[src/rtl/gray_counter_if.sv]
// Gray counter bus: control strobes and load value from the master, registered
// code outputs from the counter.
//   en        - count enable, one step per enabled cycle
//   up        - direction (1 = up, 0 = down), used only while en = 1
//   load      - synchronous load strobe
//   load_gray - Gray-coded value captured when load = 1
//   gray      - registered Gray-code count
//   binary    - registered binary equivalent of gray
//   tc        - registered terminal-count flag (wrapped or clamped step)
interface gray_counter_if #(
    parameter int unsigned WIDTH = 4
) ();
    logic             en;
    logic             up;
    logic             load;
    logic [WIDTH-1:0] load_gray;
    logic [WIDTH-1:0] gray;
    logic [WIDTH-1:0] binary;
    logic             tc;

    modport master (
        output en, up, load, load_gray,
        input  gray, binary, tc
    );

    modport slave (
        input  en, up, load, load_gray,
        output gray, binary, tc
    );
endinterface

[src/rtl/gray_counter.sv]
// Up/down Gray-code counter with synchronous load and terminal-count flag.
// One binary count register drives a registered Gray copy; both update on the
// same edge so gray == binary ^ (binary >> 1) holds every cycle.
//   clk - rising-edge clock
//   rst - synchronous active-high reset (beats load, which beats en)
//   bus - gray_counter_if slave: en/up/load/load_gray in, gray/binary/tc out
// WRAP = 1 wraps modulo 2**WIDTH; WRAP = 0 saturates at 0 and all-ones.
// tc pulses for exactly one cycle after a step that wrapped or was clamped.
module gray_counter #(
    parameter int unsigned WIDTH = 4,
    parameter bit          WRAP  = 1'b1
) (
    input logic         clk,
    input logic         rst,
    gray_counter_if.slave bus
);
    logic [WIDTH-1:0] bin_q, bin_d;
    logic [WIDTH-1:0] gray_q, gray_d;
    logic             tc_q, tc_d;
    logic [WIDTH-1:0] load_bin;
    logic             at_end;

    // Gray-to-binary: each binary bit is the XOR of all Gray bits at or above it.
    always_comb begin
        load_bin            = '0;
        load_bin[WIDTH-1]   = bus.load_gray[WIDTH-1];
        for (int i = int'(WIDTH) - 2; i >= 0; i--) begin
            load_bin[i] = load_bin[i+1] ^ bus.load_gray[i];
        end
    end

    // End value in the requested direction: the step would wrap or clamp.
    assign at_end = bus.up ? (&bin_q) : ~(|bin_q);

    always_comb begin
        bin_d = bin_q;
        tc_d  = 1'b0;
        if (bus.load) begin
            bin_d = load_bin;
        end else if (bus.en) begin
            tc_d = at_end;
            if (!at_end || WRAP) begin
                bin_d = bus.up ? bin_q + WIDTH'(1) : bin_q - WIDTH'(1);
            end
        end
        gray_d = bin_d ^ (bin_d >> 1);
    end

    always_ff @(posedge clk) begin
        if (rst) begin
            bin_q  <= '0;
            gray_q <= '0;
            tc_q   <= 1'b0;
        end else begin
            bin_q  <= bin_d;
            gray_q <= gray_d;
            tc_q   <= tc_d;
        end
    end

    assign bus.binary = bin_q;
    assign bus.gray   = gray_q;
    assign bus.tc     = tc_q;
endmodule

[src/flat_wrapper.sv]
// flat-port wrapper written by rule: the top's interface ports become plain ports
module gray_counter_flat 
#(
    parameter int unsigned WIDTH = 4,
    parameter bit          WRAP  = 1'b1
)
  (clk, rst, bus_en, bus_up, bus_load, bus_load_gray, bus_gray, bus_binary, bus_tc);
  gray_counter_if #(.WIDTH(WIDTH)) bus_i ();
  input logic clk;
  input logic rst;
  input wire logic [$bits(bus_i.en)-1:0] bus_en;
  input wire logic [$bits(bus_i.up)-1:0] bus_up;
  input wire logic [$bits(bus_i.load)-1:0] bus_load;
  input wire logic [$bits(bus_i.load_gray)-1:0] bus_load_gray;
  output wire logic [$bits(bus_i.gray)-1:0] bus_gray;
  output wire logic [$bits(bus_i.binary)-1:0] bus_binary;
  output wire logic [$bits(bus_i.tc)-1:0] bus_tc;
  assign bus_i.en = bus_en;
  assign bus_i.up = bus_up;
  assign bus_i.load = bus_load;
  assign bus_i.load_gray = bus_load_gray;
  assign bus_gray = bus_i.gray;
  assign bus_binary = bus_i.binary;
  assign bus_tc = bus_i.tc;
  gray_counter #(.WIDTH(WIDTH), .WRAP(WRAP)) u_core (.clk(clk), .rst(rst), .bus(bus_i));
endmodule
[config.mk]
export PLATFORM = ihp-sg13g2
export DESIGN_NAME = gray_counter_flat
export DESIGN_NICKNAME = d
export VERILOG_FILES = /design/src/rtl/gray_counter_if.sv /design/src/rtl/gray_counter.sv /design/src/flat_wrapper.sv
export SDC_FILE = /design/constraint.sdc
export NUM_CORES = 1
export LEC_CHECK = 0
export BUFFER_PORTS_ARGS = -buffer_cell sg13g2_buf_2
export CORE_AREA = 22 22 85 88
export CTS_BUF_LIST = sg13g2_buf_8
export CTS_CLUSTER_DIAMETER = 100
export DETAILED_ROUTE_END_ITERATION = 8
export DIE_AREA = 0 0 107 110
export SYNTH_ARGS = -nofsm -noshare
export SYNTH_HDL_FRONTEND = slang
export SYNTH_SLANG_ARGS = --single-unit
[constraint.sdc]
create_clock -name clk -period 1.3 [get_ports clk]
set_input_delay 0.195 -clock clk [delete_from_list [all_inputs] [get_ports clk]]
set_output_delay 0.195 -clock clk [all_outputs]
set_load 0.02 [all_outputs]
==> run_summary.xml, run 1 <==
<?xml version="1.0" encoding="UTF-8"?>
<metrics>
  <group name="run_status">
    <metric name="status" unit="">complete, no violations</metric>
  </group>
  <group name="place">
    <metric name="placement.io_buffers" unit="">17</metric>
    <metric name="placement.setup.worst_slack" unit="ns">0.262</metric>
    <metric name="gp_routability_congestion" unit="">0.473</metric>
    <metric name="post-dp-hpwl" unit="µm">1470</metric>
  </group>
  <group name="synth">
    <metric name="yosysUniqueCellTypes" unit="">18</metric>
    <metric name="ffs_latches_synth" unit="">8</metric>
    <metric name="yosys_most_used_dff" unit="">dfrbpq_1</metric>
    <metric name="yosys-top-cells-area" unit="">dfrbpq_1 (45%), xor2_1 (10%), xnor2_1 (8.3%)</metric>
    <metric name="area_of_the_mapped_netlist" unit="µm²">875</metric>
    <metric name="ys.warnings.count" unit="">1</metric>
    <metric name="synthCells" unit="">52</metric>
    <metric name="yosysTopAreaCellShare" unit="%">44.8</metric>
    <metric name="synth_area_leader_cell" unit="">dfrbpq_1</metric>
    <metric name="seq_area_frac_synth" unit="%">44.8</metric>
    <metric name="post_synth_most_frequent_cells" unit="">dfrbpq_1 (8), o21ai_1 (7), xor2_1 (6)</metric>
    <metric name="yosys.cell_count.top_type" unit="">dfrbpq_1</metric>
    <metric name="synth_area_per_cell" unit="µm²">16.8</metric>
  </group>
  <group name="pwr">
    <metric name="p_per_area" unit="nW/µm²">642</metric>
    <metric name="worst_case_vdd_ir_drop" unit="mV">2.02</metric>
    <metric name="leakagePower" unit="µW">0.184</metric>
  </group>
  <group name="die">
    <metric name="die_width" unit="µm">107</metric>
    <metric name="initial_core_util" unit="%">21.6</metric>
    <metric name="site_rows" unit="">17</metric>
    <metric name="die-height" unit="µm">110</metric>
    <metric name="core_area" unit="µm²">4040</metric>
    <metric name="io_pins" unit="">18</metric>
    <metric name="nWellTaps" unit="">0</metric>
    <metric name="design.die.area" unit="µm²">11800</metric>
  </group>
  <group name="sta">
    <metric name="setup_total_negative_slack" unit="ns">0</metric>
    <metric name="fin_crit" unit="ns">1.05</metric>
    <metric name="worstMarginPinSlew" unit="ns">0.182</metric>
    <metric name="report.final.slew_viol_count" unit="">0</metric>
    <metric name="finalHoldViolations" unit="">0</metric>
    <metric name="drv_fanout" unit="">0</metric>
    <metric name="final_setup_fails" unit="">0</metric>
    <metric name="final.period_utilization" unit="%">80.9</metric>
    <metric name="finalClockSkew" unit="ns">0.00108</metric>
    <metric name="timing.fmax" unit="MHz">951</metric>
    <metric name="timing.final.ws_setup" unit="ns">0.249</metric>
    <metric name="rsz_0062_raised_after_global_routing" unit="">false</metric>
    <metric name="maxSlewHeadroom" unit="%">92.8</metric>
  </group>
  <group name="global_route">
    <metric name="largest_net_degree_at_the_start_of_global_routing" unit="">9</metric>
    <metric name="grt_pass1_wl" unit="µm">2670</metric>
    <metric name="grt_usage" unit="%">2.26</metric>
    <metric name="antenna_violations_before_repair" unit="">0</metric>
    <metric name="grt_pass1_vias" unit="">385</metric>
    <metric name="globalRoute.totalOverflow" unit="">0</metric>
  </group>
  <group name="critical_path">
    <metric name="cp.required" unit="ns">1.30</metric>
    <metric name="cp-start-kind" unit="">register</metric>
    <metric name="worst_path_largest_cell_delay" unit="ns">0.27</metric>
    <metric name="worstRegToRegCells" unit="">5</metric>
    <metric name="critPathSlowestCell" unit="">dfrbpq_1</metric>
    <metric name="path_cells" unit="">and4_2, o21ai_1, xor2_1, xnor2_1, a21oi_1</metric>
    <metric name="worst-endpoint-arrival" unit="ns">1.05</metric>
    <metric name="criticalPathCategory" unit="">reg2reg</metric>
    <metric name="worst-path-max-fanout" unit="">8</metric>
    <metric name="worstSetupEndpointType" unit="">register</metric>
  </group>
  <group name="clock_network">
    <metric name="cts.sink_count" unit="">8</metric>
    <metric name="ctsLongestPathBuffers" unit="">2</metric>
    <metric name="worst_setup_hold_path_clk_slew" unit="ns">0.02</metric>
    <metric name="cts_max_level" unit="">1</metric>
    <metric name="tritoncts.num_buffers" unit="">3</metric>
    <metric name="cts.repair.resized" unit="">0</metric>
    <metric name="clock-root-buffer" unit="">buf_8</metric>
    <metric name="tritoncts" unit="">done</metric>
    <metric name="post-cts-setup-buffer-count" unit="">0</metric>
    <metric name="worstSkewPairLatency" unit="ns">0.12</metric>
    <metric name="cts-hold-fix-buffers" unit="">0</metric>
  </group>
  <group name="layout">
    <metric name="antenna_cells" unit="">0</metric>
    <metric name="sequential_cell_area" unit="µm²">392</metric>
    <metric name="drive_gt1_share" unit="%">29.5</metric>
    <metric name="num-nets-final" unit="">89</metric>
    <metric name="multi_input_comb_area" unit="µm²">450</metric>
    <metric name="layout.filler_cells" unit="">287</metric>
    <metric name="areaGrowthSynthToFinish" unit="%">30.7</metric>
  </group>
  <group name="routing">
    <metric name="antenna_left" unit="">0</metric>
    <metric name="wl_per_cell" unit="µm">22.3</metric>
    <metric name="detailedRoute.firstIterationViolations" unit="">23</metric>
    <metric name="detail_route.wirelength" unit="µm">1740</metric>
    <metric name="drcViolationCount" unit="">0</metric>
    <metric name="via_count_of_the_routed_design" unit="">376</metric>
    <metric name="post_drt_via_cell_ratio" unit="">4.82</metric>
    <metric name="first_pass_iters" unit="">2</metric>
    <metric name="metal2_length" unit="µm">1050</metric>
    <metric name="wl_metal4" unit="µm">6</metric>
    <metric name="metal3_wirelength" unit="µm">682</metric>
  </group>
  <group name="hold_path">
    <metric name="worstHoldPathCells" unit="">2</metric>
    <metric name="type_of_the_most_critical_hold_path" unit="">in2reg</metric>
  </group>
  <group name="job">
    <metric name="count_of_maximum_capacitance_violations" unit="">0</metric>
  </group>
</metrics>
-- layout by cell type, fill, tap and decap left out, types with 2 or more instances in the layout --
master    netlist  final
xnor2_1         5      5
o21ai_1         7      7
a21oi_1         4      4
dfrbpq_1        8      8
nor2_1          4      4
inv_1           2      2
nand2_1         3      3
buf_2           0     17
tiehi           1      8
xor2_1          6      6
nor3_1          2      2
buf_8           0      3
and2_1          2      2
-- state kept, by name, indices dropped and copies added (netlist names) --
signal and cells:
u_core.bus.binary 3, u_core.bus.gray 4, u_core.bus.tc 1
-- logic make-up after synthesis --
group | synth area share (%)
compound gates | 11.4
flops | 44.8
other cells | 0.830
xor+xnor | 18.3
simple gates | 17.4
buf+inv | 2.90
mux | 4.36
-- metal layers --
metal / vias up / GRT usage, % / share of wire (%)
Metal2: 147 / 6.00 / 60
Metal1: 227 / - / -
Metal3: 2 / 3.34 / 39
Metal4: 0 / 0 / 0.35
Metal5: - / 0 / 0
-- metrics by stage --
| step | cells | cell area, µm² | utilization (%) | hold slack [ns] | total power [µW] |
|---|---|---|---|---|---|
| finish | 78 | 1140 | 28.3 | 0.208 | 734 |
| global route | 78 | 1140 | 28.3 | 0.208 | 769 |
| CTS | 78 | 1140 | 28.3 | 0.205 | 744 |
| detailed placement | 75 | 1070 | 26.5 | 0.333 | 503 |
| global placement | 75 | 1070 | 26.5 | 0.332 | 501 |
| floorplan | 59 | 925 | - | 0.251 | 459 |
-- layout make-up --
class,count,area share [%]
Multi-Input combinational cell,39,39.4
Sequential cell,8,34.3
Timing Repair Buffer,18,14.1
Clock buffer,3,6.19
Tie cell,8,5.08
Inverter,2,0.952
-- report_power, final --
| group | internal (µW) | switching, µW |
|---|---|---|
| registers | 362 | 15.4 |
| clock network | 169 | 64.0 |
| logic | 57.4 | 66.1 |
-- worst max-delay path: cells and delay by family (launching register included) --
kind,cells,cell delay (ns)
xor+xnor,2,0.25
simple gates,1,0.24
compound gates,2,0.17
flops,1,0.27
-- worst paths after layout --
check / from / endpoint / slack, ns
hold reg to reg: u_core.bus.gray[3] / u_core.bus.tc / 0.48
setup reg to reg: u_core.bus.binary[0] / u_core.bus.gray[2] / 0.25
setup / recovery: u_core.bus.binary[0] / u_core.bus.gray[2] / 0.25
hold / removal: rst / u_core.bus.gray[0] / 0.21
Note: power is estimated with default switching activity, not from simulation.
==> run 2: changes to the inputs <==
==> constraint.sdc (replaced) <==
create_clock -name clk -period 1.1 [get_ports clk]
set_input_delay 0.165 -clock clk [delete_from_list [all_inputs] [get_ports clk]]
set_output_delay 0.165 -clock clk [all_outputs]
set_load 0.02 [all_outputs]
==> run 2 against run 1 <==
  * Register-to-register slack worse by 0.16 ns
  * Hold slack worse by 0.029 ns
  * Fmax up 3.5%
  * Global-route usage down 0.21 points
  * Via count up 2.7%
  * Largest power group unchanged
  * Flip-flop and latch count unchanged
  * Cell count up 1.3%
  * Wire length down 5.8%
==> run_summary.xml, run 2 (same netlist as run 1, synthesis figures left out) <==
<?xml version="1.0" encoding="UTF-8"?>
<metrics>
  <group name="run_status">
    <metric name="status" unit="">complete, no violations</metric>
  </group>
  <group name="pwr">
    <metric name="sequential_power_share" unit="%">51.4</metric>
    <metric name="power.share.switching" unit="%">19.2</metric>
    <metric name="clock_power_share" unit="%">31.3</metric>
    <metric name="worst_case_vdd_ir_drop" unit="mV">4.77</metric>
    <metric name="pwr-share-comb" unit="%">17.3</metric>
    <metric name="power.internal" unit="µW">697</metric>
    <metric name="power.total" unit="µW">862</metric>
    <metric name="switching_power" unit="µW">165</metric>
    <metric name="leakagePower" unit="µW">0.183</metric>
    <metric name="p_per_area" unit="nW/µm²">749</metric>
  </group>
  <group name="critical_path">
    <metric name="criticalPathCategory" unit="">reg2reg</metric>
    <metric name="worst-endpoint-arrival" unit="ns">1.01</metric>
    <metric name="worst-path-max-fanout" unit="">7</metric>
    <metric name="critPathSlowestCell" unit="">dfrbpq_1</metric>
    <metric name="worstReg2RegStart" unit="">u_core.bus.binary[1]</metric>
    <metric name="cp-start-kind" unit="">register</metric>
    <metric name="worstRegToRegCells" unit="">5</metric>
    <metric name="timing.critical_path.to" unit="">u_core.bus.gray[2]</metric>
    <metric name="worstSetupEndpointType" unit="">register</metric>
    <metric name="cp_num_buf_inv" unit="">0</metric>
    <metric name="cpLargestDelayFamily" unit="">flip-flops</metric>
    <metric name="cp.required" unit="ns">1.10</metric>
    <metric name="path_cells" unit="">and4_2, o21ai_1, xor2_1, xnor2_1, a21oi_1</metric>
    <metric name="worst_path_largest_cell_delay" unit="ns">0.26</metric>
    <metric name="rrSetupSlack" unit="ns">0.08</metric>
    <metric name="critPathLaunch" unit="">u_core.bus.binary[1]</metric>
    <metric name="critical_path_depth" unit="">5</metric>
    <metric name="crit-reg2reg-capture" unit="">u_core.bus.gray[2]</metric>
  </group>
  <group name="global_route">
    <metric name="antenna_violations_before_repair" unit="">0</metric>
    <metric name="grt_pass1_wl" unit="µm">2410</metric>
    <metric name="largest_net_degree_at_the_start_of_global_routing" unit="">8</metric>
    <metric name="globalRoute.totalOverflow" unit="">0</metric>
    <metric name="grt_usage" unit="%">2.06</metric>
    <metric name="grt_pass1_vias" unit="">394</metric>
  </group>
  <group name="place">
    <metric name="placement.io_buffers" unit="">17</metric>
    <metric name="gp_routability_congestion" unit="">0.473</metric>
    <metric name="placement.setup.worst_slack" unit="ns">0.0949</metric>
    <metric name="post-dp-hpwl" unit="µm">1430</metric>
  </group>
  <group name="sta">
    <metric name="fin_crit" unit="ns">1.02</metric>
    <metric name="maxSlewHeadroom" unit="%">93.4</metric>
    <metric name="finalHoldViolations" unit="">0</metric>
    <metric name="final.period_utilization" unit="%">92.4</metric>
    <metric name="final_setup_fails" unit="">0</metric>
    <metric name="finalClockSkew" unit="ns">0.000154</metric>
    <metric name="rsz_0062_raised_after_global_routing" unit="">false</metric>
    <metric name="setup_total_negative_slack" unit="ns">0</metric>
    <metric name="report.final.slew_viol_count" unit="">0</metric>
    <metric name="timing.final.ws_setup" unit="ns">0.0841</metric>
    <metric name="hold_slack" unit="ns">0.179</metric>
    <metric name="worstMarginPinSlew" unit="ns">0.166</metric>
    <metric name="drv_fanout" unit="">0</metric>
    <metric name="timing.fmax" unit="MHz">984</metric>
  </group>
  <group name="clock_network">
    <metric name="worst_setup_hold_path_clk_slew" unit="ns">0.02</metric>
    <metric name="post-cts-setup-buffer-count" unit="">0</metric>
    <metric name="cts_max_level" unit="">1</metric>
    <metric name="clock-root-buffer" unit="">buf_8</metric>
    <metric name="tritoncts" unit="">done</metric>
    <metric name="cts.repair.resized" unit="">0</metric>
    <metric name="worstSkewPairLatency" unit="ns">0.12</metric>
    <metric name="ctsLongestPathBuffers" unit="">2</metric>
    <metric name="cts-hold-fix-buffers" unit="">0</metric>
    <metric name="cts.sink_count" unit="">8</metric>
    <metric name="tritoncts.num_buffers" unit="">3</metric>
  </group>
  <group name="layout">
    <metric name="layout_commonest_cell" unit="">buf_2</metric>
    <metric name="commonest_cells_after_routing_fill_and_taps_aside" unit="">buf_2 (17), dfrbpq_1 (8), tiehi (8)</metric>
    <metric name="largest_register_ffs" unit="">4</metric>
    <metric name="antenna_cells" unit="">0</metric>
    <metric name="num-nets-final" unit="">90</metric>
    <metric name="areaGrowthSynthToFinish" unit="%">31.5</metric>
    <metric name="drive_gt1_share" unit="%">29.1</metric>
  </group>
  <group name="job">
    <metric name="count_of_maximum_capacitance_violations" unit="">0</metric>
  </group>
  <group name="die">
    <metric name="core_area" unit="µm²">4040</metric>
    <metric name="initial_core_util" unit="%">21.6</metric>
    <metric name="io_pins" unit="">18</metric>
    <metric name="die_width" unit="µm">107</metric>
    <metric name="nWellTaps" unit="">0</metric>
    <metric name="design.die.area" unit="µm²">11800</metric>
    <metric name="die-height" unit="µm">110</metric>
    <metric name="site_rows" unit="">17</metric>
  </group>
  <group name="routing">
    <metric name="via_count_of_the_routed_design" unit="">386</metric>
    <metric name="wl_per_cell" unit="µm">20.7</metric>
    <metric name="antenna_left" unit="">0</metric>
    <metric name="detail_route.wirelength" unit="µm">1640</metric>
    <metric name="drcViolationCount" unit="">0</metric>
    <metric name="detailedRoute.firstIterationViolations" unit="">25</metric>
    <metric name="first_pass_iters" unit="">4</metric>
    <metric name="post_drt_via_cell_ratio" unit="">4.89</metric>
  </group>
  <group name="hold_path">
    <metric name="type_of_the_most_critical_hold_path" unit="">in2reg</metric>
  </group>
</metrics>
-- run 2: changes by cell type in the layout (fill, tap and decap cells not counted) --
cell / before / now
buf_1: 1 / 2
-- run 2: worst min-delay path by stage --
stage | cells past startpoint | end | from
2_1_floorplan | 1 | u_core.bus.gray[0] | rst
3_3_place_gp | 2 | u_core.bus.gray[0] | rst
3_5_place_dp | 2 | u_core.bus.gray[0] | rst
4_1_cts | 2 | u_core.bus.gray[0] | rst
5_1_grt | 2 | u_core.bus.gray[0] | rst
6_report | 2 | u_core.bus.gray[0] | rst
-- run 2: metrics by stage --
stage / utilization [%] / cells / instance area, µm²
detailed placement: 26.7 / 76 / 1080
floorplan: - / 59 / 925
global route: 28.5 / 79 / 1150
global placement: 26.7 / 76 / 1080
CTS: 28.5 / 79 / 1150
finish: 28.5 / 79 / 1150
-- run 2: area by class of cell --
cell class | instances | area (µm²)
inverters | 2 | 10.9
repair buffers | 19 | 169
fillers | 290 | 2890
clock buffers | 3 | 70.8
flip-flops and latches | 8 | 392
multi-input cells | 39 | 450
tie cells | 8 | 58.1
-- run 2: power by group through the flow --
stage / logic [µW] / registers (µW) / clock network [µW]
3_5_place_dp: 150 / 446 / 0
6_report: 149 / 443 / 270
3_3_place_gp: 149 / 444 / 0
4_1_cts: 151 / 443 / 275
2_1_floorplan: 81.8 / 460 / 0
5_1_grt: 164 / 445 / 287
-- run 2: routing by layer --
metal,part of all wire [%],routed length (µm),vias to the layer above,GRT usage (%)
Metal3,43,708,0,3.41
Metal5,0,0,-,0
Metal1,-,-,230,-
Metal2,57,931,156,4.98
Metal4,0,0,0,0
==> run 3: changes to the inputs <==
--- a/config.mk
+++ b/config.mk
@@ -6,11 +6,11 @@
 export NUM_CORES = 1
 export LEC_CHECK = 0
 export BUFFER_PORTS_ARGS = -buffer_cell sg13g2_buf_2
-export CORE_AREA = 22 22 85 88
+export CORE_AREA = 18 18 81 84
 export CTS_BUF_LIST = sg13g2_buf_8
 export CTS_CLUSTER_DIAMETER = 100
 export DETAILED_ROUTE_END_ITERATION = 8
-export DIE_AREA = 0 0 107 110
+export DIE_AREA = 0 0 99 102
 export SYNTH_ARGS = -nofsm -noshare
 export SYNTH_HDL_FRONTEND = slang
 export SYNTH_SLANG_ARGS = --single-unit
==> constraint.sdc (replaced) <==
create_clock -name clk -period 0.95 [get_ports clk]
set_input_delay 0.1425 -clock clk [delete_from_list [all_inputs] [get_ports clk]]
set_output_delay 0.1425 -clock clk [all_outputs]
set_load 0.02 [all_outputs]
==> run 3 against run 2 <==
  * Combinational power rose by 24%
  * Sequential power grew 16%
  * First-iteration DRC count rose by 36%
  * Critical path depth did not move
  * Via count grew 6.2%
  * Clock skew increased by 0.0010 ns
  * Sequential share of layout area down 1.1 points
  * Clock power increased by 21%
  * Flip-flop and latch count unchanged
  * Cell count up 8.9%
  * Design area is 4.7% higher
==> run_summary.xml, run 3 (same netlist as run 1, synthesis figures left out) <==
<?xml version="1.0" encoding="UTF-8"?>
<metrics>
  <group name="global_route">
    <metric name="antenna_violations_before_repair" unit="">0</metric>
    <metric name="grt_usage" unit="%">2.50</metric>
    <metric name="grt_pass1_wl" unit="µm">2690</metric>
    <metric name="grt_pass1_vias" unit="">416</metric>
    <metric name="globalRoute.totalOverflow" unit="">0</metric>
    <metric name="largest_net_degree_at_the_start_of_global_routing" unit="">8</metric>
  </group>
  <group name="clock_network">
    <metric name="tritoncts.num_buffers" unit="">3</metric>
    <metric name="cts.sink_count" unit="">8</metric>
    <metric name="cts_max_level" unit="">1</metric>
    <metric name="worst_setup_hold_path_clk_slew" unit="ns">0.02</metric>
    <metric name="worstSkewPairLatency" unit="ns">0.12</metric>
    <metric name="ctsLongestPathBuffers" unit="">2</metric>
    <metric name="cts-hold-fix-buffers" unit="">0</metric>
    <metric name="tritoncts" unit="">done</metric>
    <metric name="clock-root-buffer" unit="">buf_8</metric>
  </group>
  <group name="critical_path">
    <metric name="cp-start-kind" unit="">register</metric>
    <metric name="worst-endpoint-arrival" unit="ns">0.94</metric>
    <metric name="worstRegToRegCells" unit="">5</metric>
    <metric name="crit-reg2reg-capture" unit="">u_core.bus.gray[1]</metric>
    <metric name="worst-path-max-fanout" unit="">6</metric>
    <metric name="worstSetupEndpointType" unit="">register</metric>
    <metric name="criticalPathCategory" unit="">reg2reg</metric>
    <metric name="cp.required" unit="ns">0.95</metric>
    <metric name="rrSetupSlack" unit="ns">0.009</metric>
    <metric name="worstReg2RegStart" unit="">u_core.bus.binary[0]</metric>
  </group>
  <group name="layout">
    <metric name="sequential_cell_area" unit="µm²">397</metric>
    <metric name="layout_commonest_cell" unit="">buf_2</metric>
    <metric name="drive_gt1_share" unit="%">30.2</metric>
    <metric name="commonest_cells_after_routing_fill_and_taps_aside" unit="">buf_2 (17), buf_1 (8), tiehi (8)</metric>
    <metric name="layout.filler_cells" unit="">286</metric>
    <metric name="largest_register_ffs" unit="">4</metric>
    <metric name="areaGrowthSynthToFinish" unit="%">37.8</metric>
    <metric name="num-nets-final" unit="">96</metric>
    <metric name="multi_input_comb_area" unit="µm²">450</metric>
    <metric name="antenna_cells" unit="">0</metric>
  </group>
  <group name="sta">
    <metric name="final.period_utilization" unit="%">99.1</metric>
    <metric name="drv_fanout" unit="">0</metric>
    <metric name="final_setup_fails" unit="">0</metric>
    <metric name="timing.final.ws_setup" unit="ns">0.00887</metric>
    <metric name="finalHoldViolations" unit="">0</metric>
    <metric name="rsz_0062_raised_after_global_routing" unit="">true</metric>
    <metric name="report.final.slew_viol_count" unit="">0</metric>
    <metric name="timing.fmax" unit="MHz">1060</metric>
    <metric name="fin_crit" unit="ns">0.941</metric>
    <metric name="finalClockSkew" unit="ns">0.00119</metric>
    <metric name="maxSlewHeadroom" unit="%">93.1</metric>
    <metric name="worstMarginPinSlew" unit="ns">0.172</metric>
  </group>
  <group name="place">
    <metric name="placement.setup.worst_slack" unit="ns">-0.00579</metric>
    <metric name="post-dp-hpwl" unit="µm">1450</metric>
    <metric name="gp_routability_congestion" unit="">0.451</metric>
    <metric name="placement.io_buffers" unit="">17</metric>
  </group>
  <group name="hold_path">
    <metric name="worstHoldPathCells" unit="">2</metric>
    <metric name="whs_endpoint" unit="">u_core.bus.gray[0]</metric>
    <metric name="type_of_the_most_critical_hold_path" unit="">in2reg</metric>
    <metric name="min_from" unit="">rst</metric>
  </group>
  <group name="pwr">
    <metric name="power.share.switching" unit="%">20.1</metric>
    <metric name="sequential_power_share" unit="%">50.1</metric>
    <metric name="p_per_area" unit="nW/µm²">852</metric>
    <metric name="power.internal" unit="µW">820</metric>
    <metric name="pwr-share-comb" unit="%">18.0</metric>
    <metric name="power.total" unit="µW">1030</metric>
    <metric name="switching_power" unit="µW">206</metric>
    <metric name="clock_power_share" unit="%">31.9</metric>
    <metric name="leakagePower" unit="µW">0.178</metric>
    <metric name="worst_case_vdd_ir_drop" unit="mV">4.04</metric>
  </group>
  <group name="run_status">
    <metric name="status" unit="">complete, no violations</metric>
  </group>
  <group name="routing">
    <metric name="drcViolationCount" unit="">0</metric>
    <metric name="antenna_left" unit="">0</metric>
    <metric name="post_drt_via_cell_ratio" unit="">4.77</metric>
    <metric name="wl_per_cell" unit="µm">20.9</metric>
    <metric name="via_count_of_the_routed_design" unit="">410</metric>
    <metric name="detail_route.wirelength" unit="µm">1790</metric>
    <metric name="detailedRoute.firstIterationViolations" unit="">34</metric>
    <metric name="first_pass_iters" unit="">2</metric>
  </group>
  <group name="die">
    <metric name="design.die.area" unit="µm²">10100</metric>
    <metric name="io_pins" unit="">18</metric>
    <metric name="initial_core_util" unit="%">21.8</metric>
    <metric name="die_width" unit="µm">99</metric>
    <metric name="die-height" unit="µm">102</metric>
    <metric name="core_area" unit="µm²">4010</metric>
    <metric name="nWellTaps" unit="">0</metric>
    <metric name="site_rows" unit="">17</metric>
  </group>
  <group name="job">
    <metric name="count_of_maximum_capacitance_violations" unit="">0</metric>
  </group>
</metrics>
## run 3: cell types whose count changed in the layout (fill, tap and decap cells not counted), sizes merged
cell  before  now
inv        2    3
buf       22   28
## run 3: final cells by class
class	instances	area share (%)
multi-input cells	39	37.3
flip-flops and latches	8	33.0
repair buffers	25	17.6
clock buffers	3	5.87
tie cells	8	4.82
inverters	2	0.904
clock inverters	1	0.452
## run 3: worst max path at each step
stage	end	start	depth (start not counted)
final	u_core.bus.gray[1]	u_core.bus.binary[0]	5
after CTS	u_core.bus.gray[2]	u_core.bus.binary[0]	6
after detailed placement	u_core.bus.gray[2]	u_core.bus.binary[0]	5
after floorplan	u_core.bus.gray[3]	u_core.bus.binary[2]	5
after global placement	u_core.bus.gray[2]	u_core.bus.binary[0]	5
after global routing	u_core.bus.gray[1]	u_core.bus.binary[0]	6
## run 3: per-stage QoR
step            TNS, ns  util [%]  instance area, µm²  hold WS, ns  instances
2_1_floorplan         0         -                 929        0.198         59
3_3_place_gp   -0.00317      27.7                1110        0.281         80
3_5_place_dp   -0.00829      27.7                1110        0.282         80
4_1_cts        -0.00135      29.9                1200        0.152         85
5_1_grt          -0.295      30.0                1200        0.155         86
6_report              0      30.0                1200        0.156         86
## run 3: what timing repair did
action | CTS | global route
setup buffers | 1 | 1
pin swaps | 2 | 1
endpoints found under the setup margin | 3 | 5
gates resized for setup | 1 | 0
## run 3: worst max-delay path, stage by stage, from the launching register on
cell	delay (ns)
dfrbpq_2	0.20
and3_1	0.09
o21ai_1	0.11
xor2_1	0.21
xor2_1	0.15
a21oi_1	0.07
## run 3: layer usage
| metal | GRT usage [%] | wire length [µm] | up-vias |
|---|---|---|---|
| Metal3 | 3.49 | 690 | 2 |
| Metal2 | 6.86 | 1090 | 165 |
| Metal4 | 0 | 13 | 0 |
| Metal1 | - | - | 243 |
| Metal5 | 0 | 0 | - |
## run 3: power by group through the flow
stage	Sequential, µW	Clock [µW]	Combinational [µW]
CTS	515	339	183
global placement	517	0	179
finish	514	328	185
detailed placement	518	0	180
global route	517	355	204
floorplan	536	0	94.8
